## config.mk

```make
export PLATFORM = asap7
export DESIGN_NAME = clk_trig_decoder
export DESIGN_NICKNAME = d
export VERILOG_FILES = /design/src/rtl/clk_trig_decoder.sv
export SDC_FILE = /design/constraint.sdc
export NUM_CORES = 1
export LEC_CHECK = 0
export ABC_AREA = 0
export BUFFER_PORTS_ARGS = -buffer_cell BUFx2_ASAP7_75t_R
export CAP_MARGIN = 10
export CORE_MARGIN = 1
export CORE_UTILIZATION = 50
export CORNER = TC
export CTS_CLUSTER_SIZE = 30
export DETAILED_ROUTE_END_ITERATION = 8
export GPL_TIMING_DRIVEN = 0
export PLACE_DENSITY = 0.74
export SLEW_MARGIN = 20
export SYNTH_ARGS = -nofsm -noshare
export SYNTH_HDL_FRONTEND = slang
export SYNTH_SLANG_ARGS = --single-unit
```

## constraint.sdc

```tcl
# times in ps, capacitances in fF
create_clock -name fastclk -period 300 [get_ports fastclk]
set_input_delay 30 -clock fastclk [delete_from_list [all_inputs] [get_ports fastclk]]
set_output_delay 30 -clock fastclk [all_outputs]
set_load 2 [all_outputs]
```

## src/rtl/clk_trig_decoder.sv

```systemverilog
// Receive-side decoder for the trigger-modulated clock line.
// Measures high/low phase lengths on fastclk and recovers the trigger level.
module clk_trig_decoder #(
   parameter int CNT_W   = 8,
   parameter int MISS_TH = 24,
   parameter int LOCK_N  = 4
) (
   input  logic fastclk,
   input  logic reset,
   input  logic clk_in,
   input  logic mode,
   output logic trig_out,
   output logic trig_valid,
   output logic err,
   output logic locked
);

   localparam logic [CNT_W-1:0] CNT_ONE  = CNT_W'(1);
   localparam logic [CNT_W-1:0] CNT_MAX  = '1;
   localparam logic [CNT_W-1:0] CNT_PRE  = {{(CNT_W-1){1'b1}}, 1'b0};
   localparam logic [CNT_W-1:0] TH_PRE   = CNT_W'(MISS_TH - 1);
   localparam logic [3:0]       LOCK_MAX = 4'(LOCK_N);
   localparam logic [3:0]       LOCK_PRE = 4'(LOCK_N - 1);

   typedef enum logic [1:0] {
      IDLE,
      MEAS_HIGH,
      MEAS_LOW
   } state_t;

   state_t           state;
   logic             d1, d2, d3;
   logic             mode_q;
   logic [CNT_W-1:0] hi_cnt, lo_cnt;
   logic [3:0]       good_cnt;

   logic rise, fall, mode_chg;
   logic hi_sat, lo_sat;

   assign rise     = d2 & ~d3;
   assign fall     = ~d2 & d3;
   assign mode_chg = mode ^ mode_q;
   assign hi_sat   = (hi_cnt == CNT_MAX);
   assign lo_sat   = (lo_cnt == CNT_MAX);

   always_ff @(posedge fastclk) begin
      if (reset) begin
         d1         <= 1'b0;
         d2         <= 1'b0;
         d3         <= 1'b0;
         mode_q     <= 1'b0;
         state      <= IDLE;
         hi_cnt     <= '0;
         lo_cnt     <= '0;
         good_cnt   <= '0;
         trig_out   <= 1'b0;
         trig_valid <= 1'b0;
         err        <= 1'b0;
         locked     <= 1'b0;
      end else begin
         d1         <= clk_in;
         d2         <= d1;
         d3         <= d2;
         mode_q     <= mode;
         trig_valid <= 1'b0;
         err        <= 1'b0;

         // a mode switch restarts acquisition without flagging an error
         if (mode_chg) begin
            state    <= IDLE;
            hi_cnt   <= '0;
            lo_cnt   <= '0;
            trig_out <= 1'b0;
            locked   <= 1'b0;
            good_cnt <= '0;
         end else begin
            case (state)
               IDLE: begin
                  if (rise) begin
                     hi_cnt <= CNT_ONE;
                     lo_cnt <= '0;
                     state  <= MEAS_HIGH;
                  end
               end

               MEAS_HIGH: begin
                  if (fall) begin
                     lo_cnt <= CNT_ONE;
                     state  <= MEAS_LOW;
                  end else if (hi_cnt == CNT_PRE) begin
                     hi_cnt   <= CNT_MAX;
                     err      <= 1'b1;
                     good_cnt <= '0;
                     locked   <= 1'b0;
                     state    <= IDLE;
                  end else if (!hi_sat) begin
                     hi_cnt <= hi_cnt + CNT_ONE;
                  end
               end

               MEAS_LOW: begin
                  if (rise) begin
                     hi_cnt <= CNT_ONE;
                     lo_cnt <= '0;
                     state  <= MEAS_HIGH;
                     if (!mode_q) begin
                        trig_out   <= 1'b0;
                        trig_valid <= 1'b1;
                        if (good_cnt != LOCK_MAX)
                           good_cnt <= good_cnt + 4'd1;
                        locked <= (good_cnt >= LOCK_PRE);
                     end else if (hi_sat || lo_sat
                                  || hi_cnt == lo_cnt) begin
                        err      <= 1'b1;
                        good_cnt <= '0;
                        locked   <= 1'b0;
                     end else begin
                        trig_out   <= (lo_cnt > hi_cnt);
                        trig_valid <= 1'b1;
                        if (good_cnt != LOCK_MAX)
                           good_cnt <= good_cnt + 4'd1;
                        locked <= (good_cnt >= LOCK_PRE);
                     end
                  end else if (mode_q && lo_cnt == CNT_PRE) begin
                     lo_cnt   <= CNT_MAX;
                     err      <= 1'b1;
                     good_cnt <= '0;
                     locked   <= 1'b0;
                     state    <= IDLE;
                  end else begin
                     // missing-clock low phase saturates silently
                     if (!lo_sat)
                        lo_cnt <= lo_cnt + CNT_ONE;
                     if (!mode_q && lo_cnt == TH_PRE) begin
                        trig_out   <= 1'b1;
                        trig_valid <= 1'b1;
                     end
                  end
               end

               default: state <= IDLE;
            endcase
         end
      end
   end

endmodule

```

## After elaboration in Yosys (flattened, before gate mapping)

Index checks and enable logic that the tools add are counted.

| storage, ports and cells | value |
|---|---|
| bits of input ports | 4 |
| output and inout port bits | 4 |
| word-level logic and storage cells | 110 |
| flip-flop bits (word level) | 30 |

| cells by class | value |
|---|---|
| equal/unequal tests | 20 |
| bitwise operators | 6 |
| mux-type cells | 49 |
| reduce and logical (&&, ||, !) cells | 18 |
| magnitude comparators | 2 |
| add/subtract/negate cells | 3 |

Operator list:

| operator | number |
|---|---|
| two-way mux 8 bit | 9 |
| == test 8 bit, second input constant | 4 |
| two-way mux 4 bit | 7 |
| one-hot mux 8 bit (3 select lines) | 1 |
| two-way mux 1 bit | 22 |
| adder 8 x 1 -> 8 bit, second input constant | 2 |
| one-hot mux 8 bit (2 select lines) | 1 |
| AND reduction 4 bit | 4 |
| inequality test 3 bit, second input constant | 4 |
| two-way mux 2 bit | 5 |
| inequality test 2 bit, second input constant | 5 |
| == test 8 x 5 -> 1 bit, second input constant | 1 |
| == test 8 bit | 1 |
| > comparator 8 bit | 1 |
| one-hot mux 4 bit (2 select lines) | 1 |
| one-hot mux 2 bit (3 select lines) | 1 |
| nonzero test 2 bit | 3 |
| adder 4 x 1 -> 4 bit, second input constant | 1 |
| >= comparator 4 x 2 -> 1 bit, second input constant | 1 |
| inequality test 4 x 3 -> 1 bit, second input constant | 1 |
| inequality test 4 bit, second input constant | 1 |
| one-hot mux 1 bit (2 select lines) | 2 |
| OR reduction 2 bit | 2 |
| NOT 1 bit | 3 |
| 12 further kinds | 15 |

## Depth between registers and ports, before layout

Gate-level depths: netlist of the first run.

| logic depth | value |
|---|---|
| word-level depth | 7 |
| depth in mapped cells | 7 |

## Least setup slack after synthesis of the first run

Ideal clock, no wire load.

| timing | value |
|---|---|
| path type | register to register |
| start point | register d3 |
| end point | register hi_cnt[3] |
| arrival | 258.9 ps |
| required time | 283.0 ps |
| stages on the path, launching flop included | 7 |
| path slack | 24.1 ps |
| path buffers | 0 |
| cell sequence | DFFHQNx1 INVx1 OR3x1 AO221x2 OR3x1 XOR2x2 AND2x2 |

| between the ends | value |
|---|---|
| longest elaborated chain between the ends | 4 |

RTL lines:

| element | RTL line | text |
|---|---|---|
| start: declaration | 32 | `logic d1, d2, d3;` |
| start signal: assignment | 50 | `d3 <= 1'b0;` |
| start signal: assignment | 63 | `d3 <= d2;` |
| NOT 1 bit | 40 | `assign rise = d2 & ~d3;` |
| AND 1 bit | 40 |  |
| inequality test 2 x 1 -> 1 bit (no source line) | - |  |
| AND reduction 4 bit (no source line) (*) | - |  |
| end signal: assignment | 97 | `hi_cnt <= hi_cnt + CNT_ONE;` |
| end: declaration | 34 | `logic [CNT_W-1:0] hi_cnt, lo_cnt;` |

Mark *: on every way between the ends. The rest lies on a longest branch, timed or not.
A chain may end at the register's enable or synchronous reset.

## Worst setup path after layout of the first run

| timing | value |
|---|---|
| start point | register d2 |
| end point | register lo_cnt[6] |

| between the ends | value |
|---|---|
| longest elaborated chain between the ends | 4 |

RTL lines:

| element | RTL line | text |
|---|---|---|
| start: declaration | 32 |  |
| start signal: assignment | 49 | `d2 <= 1'b0;` |
| start signal: assignment | 62 | `d2 <= d1;` |
| NOT 1 bit | 41 | `assign fall = ~d2 & d3;` |
| AND 1 bit | 41 |  |
| inequality test 2 bit (no source line) | - |  |
| AND reduction 4 bit (no source line) | - |  |
| end signal: assignment | 133 | `lo_cnt <= lo_cnt + CNT_ONE;` |
| end: declaration | 34 |  |

Parallel ways exist; a longest one is shown, timed or not.

==> results.cfg, run 1 <==
[status]
status = finished clean

[timing]
relSlewSlack_pct = 81.4
fin_hold_ws_ps = 7.30
tightest_slew_ps = 59.4
hold_violations = 0
skew_ps = 6.15
rsz0062_at_grt = false
drv_slew = 0
max_freq_ghz = 3.44
tns_ps = 0
final.period_utilization_pct = 97.0
fin_crit_ps = 291
finalSetupViolations = 0

[yosys]
syn_nets = 210
yosysWarnings = 1
syn_area_um2 = 26.1
synth_top_area_share_pct = 33.5
synth_cells = 206
ys_ff_latch = 30
synthAdderAreaFrac_pct = 0
synth_comb_area_leader = simple AND/OR/NAND/NOR gates
synth_simple_gate_area_share_pct = 29.7
synth_area_leaders = DFFHQNx1, XNOR2x2, OA21x2, AND2x2, AND3x1
synth_top_area_cell = DFFHQNx1
ys_dominant_reg_cell = DFFHQNx1
async_flop_share_pct = 0
synth_compound_area_share_pct = 20.1
synth_cell_types = 33
yosys-top-cells-count = DFFHQNx1, INVx1, AND2x2
synth-xor-area-share_pct = 9.32
syn_area_per_cell_um2 = 0.127
ys_seq_area_share_pct = 33.5
yosysMostFrequentCell = DFFHQNx1

[worst_setup_path]
reg2reg_from = d2
end_kind = register
cp_cell_sequence = INVx1, AND2x2, NOR3x1, OR5x2, XNOR2x1, AND2x2
r2r_cells = 6
cp-start-kind = register
max_stage_delay_ps = 72
cp_slowest_cell = DFFHQNx1
r2r_end = lo_cnt[6]
cp_common_cell = AND2x2
critPathMaxFanout = 6
crit_path_end = lo_cnt[6]
crit_start = d2
cp.arrival_ps = 332
crit_type = register to register
rrSetupSlack_ps = 9
cp.required_ps = 341

[clock_network]
clk_latency_ps = 53
cts_root_buf = BUFx2
cts.reportedPaths.clkPinSlew_ps = 34
htreeDepth = 2
cts_tree = done
clock_path_buffers = 2
clock-sinks = 30
cts_buffers = 5

[power]
peakVddDrop_mv = 3.51
power.leakage_uw = 0.0306
combPwrFrac_pct = 6.1
internal_power_uw = 196
seqPwrFrac_pct = 48.1
switching_share_pct = 21.7
clkPwrFrac_pct = 45.8
power.density_nw_per_um2 = 8400
p_sw_uw = 54.1

[routing]
dr_total_vias = 1762
wl_um = 415
drc = 0
via_per_inst = 6.32
post_drt_wl_per_cell_um = 1.49
antenna_left = 0
drtIter0Drc = 48
firstDrtPassIters = 3

[global_route]
grt_pass1_vias = 1555
grt-ovfl-total = 0
grt_max_degree = 11
groute.usage.overall_pct = 6.25
grt_pass1_wl_um = 689

[die]
die_w_um = 9.23
num_rows = 26
dieArea_um2 = 85.1
core_area_um2 = 50.4
die_h_um = 9.23
pin_count = 8
initial_core_util_pct = 51.8

[final_layout]
final_nets = 230
diodes = 0
nFillCells = 251
areaGrowthSynthToFinish_pct = 14.0
finalInstanceArea_um2 = 29.8
drive_above_1_share_pct = 39.2

[placed_design]
gp_routability_congestion = 0.536
numPortBuffers = 7
hpwlAfterDp_um = 308
placed_area_um2 = 28.1

[run]
maxCapViolCount = 0

[min_path]
hp-class = input pin to register
[sequential cells by signal, summed over array words and instances (netlist names)]
register / count
lo_cnt: 8
hi_cnt: 8
err: 1
trig_valid: 1
locked: 1
mode_q: 1
d3: 1
trig_out: 1
good_cnt: 4
state: 2
d2: 1
d1: 1
[layout make-up]
class                      count  area (um2)  share of cell area [%]
multi-input combinational    142        15.4                    51.9
sequential                    30        8.78                    29.5
tap                           52        1.52                    5.10
inverter                      28        1.22                    4.12
clock buffer                   8        1.12                    3.77
timing repair buffer          13       0.977                    3.28
buffer                         6       0.700                    2.35
[logic make-up after synthesis]
family	count (synthesis)
DFF	30
and+or+nand+nor	82
AOI/OAI and AO/OA	45
xor gates and xnor gates	15
buffers and inverters	34
[what timing repair did]
item / CTS / global route
endpoints found under the hold margin: 4 / 0
setup buffers: 0 / 2
hold buffers: 4 / 0
gates resized for setup: 0 / 2
setup endpoints to repair: 0 / 3
[per-stage QoR]
| stage | setup slack (ps) | util, % | cells | power (uW) |
|---|---|---|---|---|
| 2_1_floorplan | 24.1 | - | 206 | 137 |
| 3_3_place_gp | 11.6 | 55.8 | 265 | 139 |
| 3_5_place_dp | 8.90 | 55.8 | 265 | 139 |
| 4_1_cts | 3.67 | 58.6 | 277 | 250 |
| 5_1_grt | 1.57 | 59.0 | 279 | 254 |
| 6_report | 9.03 | 59.0 | 279 | 250 |
[power groups by stage]
stage                     clock (uW)  sequential, uW  combinational (uW)
after floorplan                    0             125                11.6
after global placement             0             125                13.9
after detailed placement           0             125                13.9
after CTS                        115             120                14.9
after global routing             118             120                15.9
final                            114             120                15.3
[placed cells by master (no fill, tap or decap), drive strengths merged, types with 3 or more instances in the layout]
master / count
INV: 28
XNOR2: 13
OAI21: 6
AO221: 4
AND4: 6
AND3: 16
OA211: 3
AND2: 19
AOI22: 3
NAND2: 6
AOI21: 4
AO21: 6
DFFHQN: 30
BUF: 27
NOR2: 5
OR3: 15
OR4: 7
OA21: 14
OR2: 5
[critical path, delay by kind of cell (launching register included)]
kind,cells,cell delay (ps)
xor gates and xnor gates,1,15
buffers and inverters,1,35
DFF,1,72
and+or+nand+nor,4,154
[metal layers]
| metal | wire length [um] | vias to the layer above | part of all wire (%) | GRT usage [%] |
|---|---|---|---|---|
| M2 | 185 | 936 | 45 | 14.6 |
| M7 | 0 | - | 0 | 0 |
| M5 | 5 | 0 | 1.2 | 1.64 |
| M3 | 196 | 71 | 47 | 11.7 |
| M1 | - | 747 | - | - |
| M6 | 0 | 0 | 0 | 0 |
| M4 | 27 | 8 | 6.5 | 2.52 |
[worst min-delay path by stage]
stage | from | end | depth (start not counted)
6_report | clk_in | d1 | 3
5_1_grt | clk_in | d1 | 3
4_1_cts | clk_in | d1 | 3
3_5_place_dp | reset | d2 | 2
3_3_place_gp | reset | d2 | 2
2_1_floorplan | reset | d2 | 1
No activity file was read; power rests on OpenSTA's default activity.
==> inputs of run 2 (changes only) <==
CELL_PAD_IN_SITES_DETAIL_PLACEMENT = 1   (was not set)
CELL_PAD_IN_SITES_GLOBAL_PLACEMENT = 1   (was not set)
CORE_UTILIZATION = 49   (was 50)
PLACE_DENSITY = 0.86   (was 0.74)
==> run 2 against run 1 <==
  * Die area is 1.6% higher
  * Count of clock-buffer cells in the layout stayed put
  * Sequential cell count stayed put
  * Sequential power hardly changed
  * Combinational power is 4% higher
  * Non-clock buffer count is 1 higher
  * Hold slack worse by 3.7 ps
  * Critical path depth is 1 higher
  * Power is 13% lower
  * Clock skew is 0.46 ps lower
  * First-iteration DRC count is 92% lower
  * Clock power is 28% lower
  * Largest power group unchanged
==> results.cfg, run 2 (synthesis results as in run 1) <==
[status]
status = finished clean

[worst_setup_path]
crit_type = register to register
max_stage_delay_ps = 57
cp_cell_sequence = BUFx6f, OR4x1, OR2x2, OA211x2, AO22x2, OA21x2, AND2x4
rrSetupSlack_ps = 10
end_kind = register
cp_slowest_cell = DFFHQNx1
r2r_end = good_cnt[3]
critPathMaxFanout = 7
r2r_cells = 7
cp_top_family = compound AO/OA/AOI/OAI gates
crit_buf_inv = 1
cp.arrival_ps = 341
cp-start-kind = register
reg2reg_from = lo_cnt[3]
cp.required_ps = 352

[placed_design]
gp_routability_congestion = 0.567
placedCellCount = 265
hpwlAfterDp_um = 368
pre_cts_slack_ps = 7.36
numPortBuffers = 7

[clock_network]
cts.reportedPaths.clkPinSlew_ps = 30
clock-sinks = 30
cts_tree = done
cts_buffers = 5
cts_root_buf = BUFx2
clock_path_buffers = 2
htreeDepth = 2
clk_latency_ps = 51

[final_layout]
areaGrowthSynthToFinish_pct = 13.4
fin_cells = 280
diodes = 0
final_common_cell = DFFHQNx1
final_core_util_pct = 58.3
final_nets = 231
drive_above_1_share_pct = 39.5
largestRegisters = hi_cnt (8), lo_cnt (8), good_cnt (4)
layout_common_cells = DFFHQNx1, INVx1, BUFx2

[global_route]
grt-ovfl-total = 0
groute.usage.overall_pct = 7.20
grt_pass1_vias = 1778
grt_pass1_wl_um = 807
grt_max_degree = 11

[power]
peakVddDrop_mv = 1.60
power.density_nw_per_um2 = 7350
power.leakage_uw = 0.0303

[die]
dieArea_um2 = 86.5
pin_count = 8
num_rows = 26
die_h_um = 9.30
die_w_um = 9.30
initial_core_util_pct = 51.4
core_area_um2 = 50.8

[min_path]
hp-class = input pin to register
hold_end = d3
hold_depth = 3
hp-start = reset

[timing]
finalSetupViolations = 0
rsz0062_at_grt = false
max_freq_ghz = 3.45
skew_ps = 5.69
relSlewSlack_pct = 80.9
tns_ps = 0
fin_crit_ps = 290
tightest_slew_ps = 61.3
final.period_utilization_pct = 96.6
fin_ws_ps = 10.2
drv_slew = 0
hold_violations = 0

[routing]
post_drt_wl_per_cell_um = 1.75
m2_length_um = 193
drtIter0Drc = 4
dr_total_vias = 1843
dr_wl_m3_um = 259
firstDrtPassIters = 3
antenna_left = 0
drc = 0
wl_um = 490
m4_wirelength_um = 28
via_per_inst = 6.58

[run]
maxCapViolCount = 0
## run 2: cell count changes in the layout (fill, tap and decap cells not counted)
cell / delta
BUFx24: -1
DFFHQNx2: -1
NOR3x2: +1
DFFHQNx1: +1
BUFx3: +2
NOR3x1: -1
## run 2: how the worst max path moves through the flow
stage                     startpoint           to  slack (ps)  cells after the start
after floorplan                   d3    hi_cnt[3]          24                      6
after global placement            d3    hi_cnt[3]          10                      6
after detailed placement          d3    hi_cnt[3]           7                      6
after CTS                         d2    lo_cnt[6]           2                      6
after global routing       lo_cnt[3]  good_cnt[3]           2                      7
final                      lo_cnt[3]  good_cnt[3]          10                      7
## run 2: where the power goes
part / internal (uW) / switching (uW) / leakage [uW] / total [uW]
sequential: 119 / 1.54 / 0.00664 / 120
clock: 40.1 / 41.6 / 0.000853 / 81.7
combinational: 7.55 / 8.32 / 0.0228 / 15.9
total: 166 / 51.4 / 0.0303 / 218
## run 2: cell type report
| cell class | count | area [um2] |
|---|---|---|
| Buffer | 6 | 0.700 |
| Clock buffer | 8 | 0.758 |
| Fill cell | 390 | 21.2 |
| Inverter | 28 | 1.22 |
| Multi-Input combinational cell | 142 | 15.6 |
| Sequential cell | 30 | 8.76 |
| Tap cell | 52 | 1.52 |
| Timing Repair Buffer | 14 | 1.08 |
## run 2: through the flow
stage | hold WS [ps] | area (um2) | power (uW)
finish | 3.61 | 29.6 | 218
global route | 1.73 | 29.6 | 222
CTS | 2.04 | 29.1 | 217
detailed placement | 46.4 | 28.1 | 140
global placement | 45.7 | 28.1 | 139
floorplan | 25.5 | 26.1 | 137
## run 2: layer usage
layer  GRT usage (%)  vias to the layer above  part of all wire (%)
M6                 0                        0                     0
M7                 0                        -                     0
M3              15.1                       68                    53
M5              1.91                        0                   1.6
M2              15.6                     1017                    39
M1                 -                      749                     -
M4              2.06                        9                   5.7
## run 2: what timing repair did
action	in CTS	in global routing
hold buffers	3	0
resized for setup	0	2
setup buffers	0	4
setup endpoints to repair	0	3
endpoints found under the hold margin	4	0
## run 2: worst reg2reg max path, delay by kind of cell (launching register included)
family	cells	stage delay (ps)
buf+inv	1	25
flops	1	57
compound gates	3	106
simple gates	3	104
==> inputs of run 3 (changes only) <==
RECOVER_POWER = 50   (was not set)
==> run 3 against run 2 <==
  * Design area about the same
  * Clock power barely moved
  * Global-route usage stayed put
  * Sequential share of layout area barely moved
  * Fmax fell by 0.77%
  * Routed wire length decreased by 0.20%
  * Highest routed layer unchanged
==> results.cfg, run 3 (synthesis results as in run 1) <==
[status]
status = finished clean

[worst_setup_path]
cp-start-kind = register
reg2reg_from = state[0]
cp_cell_sequence = INVx1, AND2x2, AO221x1, OR3x1, XOR2x2, AND2x2
cp_slowest_cell = DFFHQNx2
r2r_cells = 6
cp_common_cell = AND2x2
crit_type = register to register
cp.required_ps = 340
max_stage_delay_ps = 75
critPathMaxFanout = 7
rrSetupSlack_ps = 8
cp.arrival_ps = 332
r2r_end = hi_cnt[3]
end_kind = register

[timing]
rsz0062_at_grt = false
skew_ps = 5.74
finalSetupViolations = 0
hold_violations = 0
final.period_utilization_pct = 97.4
tightest_slew_ps = 61.3
tns_ps = 0
fin_crit_ps = 292
max_freq_ghz = 3.42
relSlewSlack_pct = 80.8
fin_ws_ps = 7.91
drv_slew = 0

[die]
initial_core_util_pct = 51.4
die_w_um = 9.30
die_h_um = 9.30
core_area_um2 = 50.8
dieArea_um2 = 86.5
num_rows = 26
pin_count = 8

[clock_network]
clk_latency_ps = 51
cts_tree = done
cts.reportedPaths.clkPinSlew_ps = 32
clock_path_buffers = 2
cts_root_buf = BUFx2
clock-sinks = 30
cts_buffers = 5
htreeDepth = 2

[final_layout]
multi_input_area_um2 = 15.6
final_common_cell = DFFHQNx1
areaGrowthSynthToFinish_pct = 13.3
drive_above_1_share_pct = 39.0
final_nets = 231
seq_area_um2 = 8.76
largestRegisters = hi_cnt (8), lo_cnt (8), good_cnt (4)
nFillCells = 388
diodes = 0
layout_common_cells = DFFHQNx1, INVx1, BUFx2

[routing]
post_drt_wl_per_cell_um = 1.75
antenna_left = 0
via_per_inst = 6.53
dr_total_vias = 1829
drtIter0Drc = 8
wl_um = 489
firstDrtPassIters = 3
drc = 0

[power]
power.density_nw_per_um2 = 7360
peakVddDrop_mv = 1.61
power.leakage_uw = 0.0302

[placed_design]
pre_cts_slack_ps = 7.36
hpwlAfterDp_um = 368
gp_routability_congestion = 0.567
numPortBuffers = 7

[global_route]
grt_max_degree = 11
grt_pass1_wl_um = 807
groute.usage.overall_pct = 7.20
grt_pass1_vias = 1778
grt-ovfl-total = 0

[min_path]
hp-class = input pin to register
hp-start = reset
hold_depth = 3
hold_end = d3

[run]
maxCapViolCount = 0
[run 3: changes by cell type in the layout (fill, tap and decap cells not counted)]
cell	previous run	this run
AO221x1	3	4
AO221x2	1	0
BUFx2	18	19
BUFx3	4	3
[run 3: report_power, final]
part,switching [uW],internal (uW)
logic,8.36,7.48
registers,1.53,119
clock network,41.7,40.1
[run 3: layout make-up]
cell class | count | area share (%)
multi-input cells | 142 | 52.6
repair buffers | 14 | 3.60
inverters | 28 | 4.14
well taps | 52 | 5.13
flip-flops and latches | 30 | 29.6
clock buffers | 8 | 2.56
plain buffers | 6 | 2.37
[run 3: metal layers]
| metal | part of all wire (%) | track usage [%] | wire length, um | up-vias |
|---|---|---|---|---|
| M1 | - | - | - | 749 |
| M2 | 39 | 15.6 | 192 | 1005 |
| M3 | 53 | 15.1 | 258 | 66 |
| M4 | 5.9 | 2.06 | 29 | 9 |
| M5 | 1.6 | 1.91 | 8 | 0 |
| M6 | 0 | 0 | 0 | 0 |
| M7 | 0 | 0 | 0 | - |
[run 3: through the flow]
stage | hold WS, ps | cells | total power (uW) | util (%) | instance area [um2]
final | 3.25 | 280 | 218 | 58.2 | 29.6
after global placement | 45.7 | 265 | 139 | 55.4 | 28.1
after floorplan | 25.5 | 206 | 137 | - | 26.1
after CTS | 2.04 | 276 | 217 | 57.3 | 29.1
after global routing | 1.73 | 280 | 222 | 58.2 | 29.6
after detailed placement | 46.4 | 265 | 140 | 55.4 | 28.1
[run 3: how the worst max path moves through the flow]
stage,from,to,cells past startpoint
3_5_place_dp,d3,hi_cnt[3],6
5_1_grt,lo_cnt[3],good_cnt[3],7
2_1_floorplan,d3,hi_cnt[3],6
3_3_place_gp,d3,hi_cnt[3],6
4_1_cts,d2,lo_cnt[6],6
6_report,state[0],hi_cnt[3],6
[run 3: timing repair]
action,in CTS,in global routing
hold endpoints to repair,4,0
gates resized for setup,0,2
setup buffers,0,4
setup endpoints to repair,0,3
hold buffers,3,0
[run 3: critical path, delay by kind of cell (launching register included)]
kind	cells	cell delay, ps
AND/OR/NAND/NOR	3	95
flip-flops	1	75
AO/OA/AOI/OAI	1	47
XOR/XNOR	1	37
buffers and inverters	1	23
